**src/rtl/frog_river_ctrl.sv**
```systemverilog
// River-row log-riding controller: once per frame checks whether the frog's centre
// lies on a log in its lane, emits carry pulses while riding and a drown pulse on a miss.
module frog_river_ctrl #(
  parameter logic [9:0] BLOCKSIZE       = 10'd32,
  parameter logic [9:0] X_OFFSET_RIGHT  = 10'd544,
  parameter logic [3:0] RIVER_ROW_FIRST = 4'd1
) (
  input  logic           clk,
  input  logic           reset_n,
  input  logic           frame_tick,
  input  logic [9:0]     frog_x,
  input  logic [3:0]     frog_row,
  input  logic           frog_respawn,
  input  logic [179:0]   log_x,
  input  logic [59:0]    log_len,
  output logic           on_log,
  output logic           push_right,
  output logic           drown,
  output logic           busy
);

  typedef enum logic [1:0] {S_IDLE, S_SCAN, S_DECIDE, S_DEAD} state_t;

  state_t       r_state, w_next;
  logic [2:0]   r_lane;
  logic [1:0]   r_idx;
  logic         r_hit;
  logic [10:0]  r_centre;
  logic [9:0]   r_prev_x;
  logic         r_on_log, r_push, r_drown;

  logic [7:0][3:0][9:0] w_lx;
  logic [7:0][9:0]      w_ll;
  logic         w_in_river, w_edge, w_hit_k, w_start;
  logic [3:0]   w_row_off;
  logic [2:0]   w_lane;
  logic [10:0]  w_centre, w_sx, w_end;
  logic [9:0]   w_cur_x, w_new_x;
  logic         w_latch, w_drown_d, w_on_log_d, w_push_d;

  // Unused lanes/slots are zero so out-of-range lane indices read harmless values.
  always_comb begin
    w_lx = '0;
    w_ll = '0;
    for (int l = 0; l < 6; l++) begin
      w_ll[l] = log_len[10*l +: 10];
      for (int k = 0; k < 3; k++) w_lx[l][k] = log_x[30*l + 10*k +: 10];
    end
  end

  assign w_in_river = ({1'b0, frog_row} >= {1'b0, RIVER_ROW_FIRST}) &&
                      ({1'b0, frog_row} <= {1'b0, RIVER_ROW_FIRST} + 5'd5);
  assign w_row_off  = frog_row - RIVER_ROW_FIRST;
  assign w_lane     = w_row_off[2:0];
  assign w_centre   = {1'b0, frog_x} + {1'b0, (BLOCKSIZE >> 1)};
  assign w_edge     = {1'b0, frog_x} >= ({1'b0, X_OFFSET_RIGHT} - {1'b0, BLOCKSIZE});

  assign w_sx    = {1'b0, w_lx[r_lane][r_idx]};
  assign w_end   = w_sx + {1'b0, w_ll[r_lane]};
  assign w_hit_k = (r_centre >= w_sx) && (r_centre < w_end);

  assign w_cur_x = w_lx[r_lane][0];
  assign w_new_x = w_lx[w_lane][0];
  assign w_start = (r_state == S_IDLE) && !frog_respawn && frame_tick && w_in_river;

  always_ff @(posedge clk or negedge reset_n) begin
    if (!reset_n) r_state <= S_IDLE;
    else          r_state <= w_next;
  end

  always_comb begin
    w_next = r_state;
    case (r_state)
      S_IDLE: begin
        if (w_start) w_next = (r_on_log && w_edge) ? S_DEAD : S_SCAN;
      end
      S_SCAN: begin
        if (frog_respawn)       w_next = S_IDLE;
        else if (r_idx == 2'd2) w_next = S_DECIDE;
      end
      S_DECIDE: begin
        if (frog_respawn) w_next = S_IDLE;
        else              w_next = r_hit ? S_IDLE : S_DEAD;
      end
      S_DEAD: begin
        if (frog_respawn) w_next = S_IDLE;
      end
      default: w_next = S_IDLE;
    endcase
  end

  always_comb begin
    w_latch    = w_start && !(r_on_log && w_edge);
    w_drown_d  = !frog_respawn &&
                 ((w_start && r_on_log && w_edge) || (r_state == S_DECIDE && !r_hit));
    w_on_log_d = r_on_log;
    if (frog_respawn || r_state == S_DEAD || w_drown_d)                  w_on_log_d = 1'b0;
    else if (r_state == S_IDLE && frame_tick && !w_in_river)             w_on_log_d = 1'b0;
    else if (r_state == S_DECIDE)                                        w_on_log_d = r_hit;
    // A lane reload resynchronises prev_x, so no carry is taken that cycle.
    w_push_d   = r_on_log && (r_state != S_DEAD) && (w_cur_x != r_prev_x) &&
                 !w_latch && !frog_respawn && !w_drown_d;
  end

  always_ff @(posedge clk or negedge reset_n) begin
    if (!reset_n) begin
      r_on_log <= 1'b0;
      r_push   <= 1'b0;
      r_drown  <= 1'b0;
      r_lane   <= '0;
      r_idx    <= '0;
      r_hit    <= 1'b0;
      r_centre <= '0;
      r_prev_x <= '0;
    end else begin
      r_on_log <= w_on_log_d;
      r_push   <= w_push_d;
      r_drown  <= w_drown_d;
      if (w_latch) begin
        r_lane   <= w_lane;
        r_centre <= w_centre;
        r_idx    <= '0;
        r_hit    <= 1'b0;
        r_prev_x <= w_new_x;
      end else begin
        r_prev_x <= w_cur_x;
        if (r_state == S_SCAN) begin
          r_hit <= r_hit | w_hit_k;
          r_idx <= r_idx + 2'd1;
        end
      end
    end
  end

  assign on_log     = r_on_log;
  assign push_right = r_push;
  assign drown      = r_drown;
  assign busy       = (r_state == S_SCAN) || (r_state == S_DECIDE);

endmodule

```
**config.mk**
```make
export PLATFORM = asap7
export DESIGN_NAME = frog_river_ctrl
export DESIGN_NICKNAME = d
export VERILOG_FILES = /design/src/rtl/frog_river_ctrl.sv
export SDC_FILE = /design/constraint.sdc
export NUM_CORES = 1
export LEC_CHECK = 0
export ABC_AREA = 1
export ABC_CLOCK_PERIOD_IN_PS = 410
export BUFFER_PORTS_ARGS = -buffer_cell BUFx4_ASAP7_75t_R
export CAP_MARGIN = 20
export CORE_UTILIZATION = 54
export CORNER = BC
export DETAILED_ROUTE_END_ITERATION = 12
export PLACE_DENSITY = 0.93
export SLEW_MARGIN = 5
export SYNTH_ARGS = -nofsm -noshare
export SYNTH_HDL_FRONTEND = slang
export SYNTH_SLANG_ARGS = --single-unit
```
**constraint.sdc**
```tcl
# times in ps, capacitances in fF
create_clock -name clk -period 410 [get_ports clk]
set_input_delay 20.5 -clock clk [delete_from_list [all_inputs] [get_ports clk]]
set_output_delay 20.5 -clock clk [all_outputs]
set_load 2 [all_outputs]
```
==> run metrics, run 1 <==
Root Driver=BUFx4; status=completed; fin crit period=401 ps; commonest non-fill, non-tap cell in the layout=BUFx4; Slew HR=62.9%; Synth Flop Type=DFFASRHQNx1; Netlist Area Pre-Place=103 sq um; starting density of the core=55.3%; grt ovf=0; max-cap viol count=0; CTS tree=built; via count=9481; depth of the CTS H-tree=2; Crit path arrival time=427 ps; largest net degree at the start of global routing=101; clock slew at reported path FFs=16 ps; CTS max path bufs=2; Final Skew=3.42 ps; most frequent cells in the layout=BUFx4 (266), NOR2x1 (193), OAI21x1 (140); drt pass-1 iters=4; global-route wire length before repair=4.53 mm; Vias/cell=7.23; vias in the first global route=9212; max-slew violations=0; Boundary Pins=262; Critical Path RT=436 ps; Post-Syn Instances=938; Tcrit/Tclk final=97.7%; endpoints failing hold=0; final wirelength=2.94 mm; die height=15.8 microns; synth unique cells=44; Ys Warns=1; Final HPWL DP=2.44 mm; Port Buffers=261; fill count=915; DR WL/cell=2.24 microns; post-synthesis sequential area ratio=11.8%; Routed Antenna Nets=0; drt initial violations=151; # setup viols final=0; Clk Latency, worst-skew pair=42 ps; Worst path slowest cell=DFFASRHQNx1; core area=186 sq um; worst slew pin tran=119 ps; async set-reset flop share out of synthesis=100%; most used cell, CP=AOI21x1; Setup CP Type=reg -> reg; site row count=50; Die X=15.8 microns; unrepaired setup endpoints after global routing=false; Crit Path Max Fanout=44; Syn Area/Cell=0.110 sq um; Max Fclk=2500 MHz; Worst setup SP type=flop; die area=250 sq um; DRC Markers=0; fin nets=1469; worst reg-to-reg setup slack=9 ps; CTS buffer count=5; HP Class=in -> reg; clock sink total=32; Worst Setup End Kind=flop; Setup TNS Final=0 ps; layout cell share with drive strength beyond 1=39.2%; Layout Area Growth over Synthesis=29.0%; n_diodes=0; Critical Path Max Stage Delay=59 ps; worst path cell trace=INVx3 -> BUFx6f -> OR2x2 -> AO21x1 -> INVx1 -> AOI21x1 -> NAND2x1 -> AOI21x1 -> FAx1 -> INVx1 -> NAND3x1 -> AOI21x1 -> AOI21x1 -> XOR2x1 -> AOI21x1 -> NAND3x1 -> NAND2x1 -> AOI21x1; Global Route Usage Sum=14.1%; gpl congestion=0.597; FF+latch count, synth=32
[sequential cells by signal (all words and copies together) (netlist names)]
name,flops
on_log,1
r_idx,2
r_state,2
r_prev_x,10
r_lane,3
push_right,1
drown,1
r_hit,1
r_centre,11
[Yosys cell counts (all sizes together) (3+ instances only)]
cell,count,share of area [%]
NOR2,198,17
AND3,9,0.77
AND4,3,0.30
AO221,6,0.85
AO21,72,6.1
XOR2,30,4.7
NOR3,6,1.1
OAI21,140,16
BUF,58,5.6
NAND3,13,2.0
OR2,15,1.3
AND2,42,3.6
DFFASRHQN,32,12
INV,72,3.2
AO22,15,1.9
XNOR2,6,0.94
AOI21,77,8.7
OA211,5,0.57
NAND2,65,5.6
OA21,57,5.7
MAJ,4,0.51
[layout make-up]
| type | instances | area (sq um) | area share, % |
|---|---|---|---|
| clock inverter | 1 | 0.0729 | 0.0549 |
| sequential | 32 | 12.1 | 9.14 |
| clock buffer | 7 | 0.816 | 0.615 |
| tap | 100 | 2.92 | 2.20 |
| inverter | 72 | 3.31 | 2.49 |
| timing repair buffer | 292 | 30.4 | 22.9 |
| tie | 32 | 1.40 | 1.05 |
| multi-input combinational | 775 | 81.7 | 61.6 |
[cells by family (layout without fill, tap and decap cells)]
kind of cell	Yosys count	in the layout	share of synthesized area (%)
compound gates	380	380	41.0
xor+xnor	36	36	5.63
fa+ha+maj	5	5	0.709
buf+inv	130	372	8.83
flops	32	32	11.8
other cells	1	32	0.0425
simple gates	354	354	32.0
[what timing repair did]
item                                    4_1_cts  5_1_grt
endpoints found under the hold margin        36        8
hold buffers                                  5        1
resized for setup                             0        1
endpoints found under the setup margin        0        1
setup buffers                                 0        8
[through the flow]
stage	cells	hold slack (ps)	instance area, sq um	setup slack [ps]	util (%)
after global routing	1311	4.89	133	1.46	71.4
after floorplan	969	3.60	104	47.5	-
after detailed placement	1288	31.5	130	25.5	70.1
final	1311	5.45	133	9.30	71.4
after CTS	1301	0.405	131	22.8	70.7
after global placement	1288	31.5	130	31.4	70.1
[per-layer routing]
layer  share of wire [%]  up-vias  wire length, microns  track usage (%)
M3                    48      768                  1410             28.4
M2                    30     4892                   871             28.3
M1                     -     3654                     -                -
M7                     0        -                     0                0
M4                    16      167                   478             7.51
M6                     0        0                     0                0
M5                   5.9        0                   173             4.49
[final timing paths]
check,from,end,cells past startpoint
min,frog_respawn,push_right,3
max reg2reg,r_lane[0],r_hit,18
min in group asynchronous,reset_n,r_centre[8],3
max in group asynchronous,reset_n,r_prev_x[7],3
max,r_lane[0],r_hit,18
min reg2reg,r_centre[9],r_centre[9],1
[worst max-delay path, delay by kind of cell, from the launching register on]
family | cells | cell delay (ps)
AO/OA/AOI/OAI | 7 | 91
XOR/XNOR | 1 | 23
adder cells (fa/ha/maj) | 1 | 25
buffers and inverters | 4 | 80
flip-flops | 1 | 59
AND/OR/NAND/NOR | 5 | 87
Power of run 1 is left out: the tool's default activity adds up to more than one toggle a clock period on the data nets, which glitch-free logic cannot reach.
==> run 2: changes to the inputs <==
--- a/config.mk
+++ b/config.mk
@@ -6,10 +6,12 @@
 export NUM_CORES = 1
 export LEC_CHECK = 0
 export ABC_AREA = 1
-export ABC_CLOCK_PERIOD_IN_PS = 410
+export ABC_CLOCK_PERIOD_IN_PS = 390
 export BUFFER_PORTS_ARGS = -buffer_cell BUFx4_ASAP7_75t_R
 export CAP_MARGIN = 20
-export CORE_UTILIZATION = 54
+export CELL_PAD_IN_SITES_DETAIL_PLACEMENT = 0
+export CELL_PAD_IN_SITES_GLOBAL_PLACEMENT = 1
+export CORE_UTILIZATION = 40
 export CORNER = BC
 export DETAILED_ROUTE_END_ITERATION = 12
 export PLACE_DENSITY = 0.93
==> constraint.sdc (replaced) <==
# times in ps, capacitances in fF
create_clock -name clk -period 390 [get_ports clk]
set_input_delay 19.5 -clock clk [delete_from_list [all_inputs] [get_ports clk]]
set_output_delay 19.5 -clock clk [all_outputs]
set_load 2 [all_outputs]
==> run 2 against run 1 <==
  * Highest routed layer unchanged
  * Utilization decreased by 18 points
  * Wire length increased by 4.2%
  * Register-to-register slack got worse by 4 ps
  * Die area increased by 30%
  * Worst hold slack got worse by 1.3 ps
  * Non-clock buffer count increased by 15
  * Final cell count increased by 2.4%
  * First-iteration DRC count increased by 1.3%
  * Critical path depth increased by 1
  * Setup slack got worse by 3.6 ps
==> run metrics, run 2 (synthesized netlist as in run 1, its figures left out) <==
worst path cell trace=BUFx6f -> BUFx24 -> OAI21x1 -> NOR2x1 -> OAI21x1 -> NAND3x1 -> AOI21x1 -> BUFx3 -> NAND2x1 -> OAI21x1 -> INVx1 -> AOI21x1 -> AOI21x1 -> AOI21x1 -> XOR2x1 -> AOI21x1 -> NAND3x1 -> NAND2x1 -> AOI21x1; Worst setup SP type=flop; Port Buffers=261; Worst path slowest cell=DFFASRHQNx1; Setup TNS Final=0 ps; DRC Markers=0; Setup CP Type=reg -> reg; DR WL/cell=2.28 microns; vias in the first global route=9289; CTS buffer count=5; fin nets=1484; CP delay by family, top=compound AO/OA/AOI/OAI gates; WP buf/inv=4; fill count=1445; Root Driver=BUFx4; largest net degree at the start of global routing=78; CP startpoint=r_lane[1]; worst slew pin tran=120 ps; drt initial violations=153; Layout Area Growth over Synthesis=31.4%; max-cap viol count=0; Worst Setup End Kind=flop; core area=255 sq um; commonest non-fill, non-tap cell in the layout=BUFx4; global-route wire length before repair=4.70 mm; Clk Latency, worst-skew pair=41 ps; HP Class=in -> reg; Critical Path RT=417 ps; CTS tree=built; Max Fclk=2600 MHz; Tcrit/Tclk final=98.5%; gpl congestion=0.592; clock slew at reported path FFs=15 ps; drt pass-1 iters=4; site row count=59; Boundary Pins=262; max-slew violations=0; worst setup margin=5.75 ps; die height=18.0 microns; depth of the CTS H-tree=2; max FFs per register=11; Crit path arrival time=411 ps; Critical Path Max Stage Delay=43 ps; most used cell, CP=AOI21x1; Most flops, register=r_centre; biggest regs=r_centre: 11 flops, r_prev_x: 10 flops, r_lane: 3 flops; via count=9444; unrepaired setup endpoints after global routing=false; Crit Path Max Fanout=45; Final Skew=2.39 ps; Vias/cell=7.03; Slew HR=62.5%; CTS max path bufs=2; die area=325 sq um; n_diodes=0; starting density of the core=40.4%; fin crit period=384 ps; Post-Place Worst Slack=3.72 ps; most frequent cells in the layout=BUFx4 (266), NOR2x1 (194), OAI21x1 (140); status=completed; Global Route Usage Sum=11.4%; endpoints failing hold=0; # setup viols final=0; Die X=18.0 microns; Reg-to-Reg Start=r_lane[1]; layout cell share with drive strength beyond 1=39.9%; Routed Antenna Nets=0; grt ovf=0; Final HPWL DP=2.56 mm; final wirelength=3.06 mm; clock sink total=32; Worst Hold Launch=frog_respawn
## run 2: worst paths after layout
check	cells past startpoint	slack (ps)	end
worst max-delay path	19	6	r_hit
worst min-delay path	3	4	push_right
worst max register to register	19	6	r_hit
worst min register to register	1	44	r_centre[9]
max in group asynchronous	4	341	r_centre[1]
min in group asynchronous	3	9	r_centre[10]
## run 2: area by class of cell
class,count,area (sq um),share of cell area (%)
Tap cell,118,3.44,2.55
Sequential cell,32,12.1,8.98
Clock buffer,7,0.816,0.604
Multi-Input combinational cell,775,81.6,60.4
Inverter,72,3.32,2.46
Timing Repair Buffer,307,32.4,24.0
Tie cell,32,1.40,1.04
## run 2: routing by layer
metal | global-route usage [%] | up-vias | routed length (microns)
M1 | - | 3683 | -
M2 | 22.6 | 4970 | 976
M3 | 22.8 | 639 | 1450
M4 | 6.48 | 152 | 461
M5 | 3.80 | 0 | 177
M6 | 0 | 0 | 0
M7 | 0 | - | 0
## run 2: repair_timing
action / 4_1_cts / 5_1_grt
setup endpoints to repair: 0 / 1
hold buffers: 7 / 0
resized for setup: 0 / 5
endpoints found under the hold margin: 36 / 0
setup buffers: 0 / 10
## run 2: worst min-delay path, delay by kind of cell
family	cells	cell delay, ps
buffers and inverters	1	16
and+or+nand+nor	1	14
AOI/OAI and AO/OA	1	8
## run 2: metrics by stage
| stage | hold slack (ps) | std cells | area [sq um] | util, % |
|---|---|---|---|---|
| global placement | 30.4 | 1318 | 132 | 51.9 |
| detailed placement | 31.0 | 1318 | 132 | 51.9 |
| finish | 4.14 | 1343 | 135 | 53.1 |
| global route | 3.52 | 1343 | 135 | 53.1 |
| floorplan | 2.60 | 969 | 104 | - |
| CTS | 3.42 | 1332 | 134 | 52.4 |
Power of run 2 is left out for the same reason.
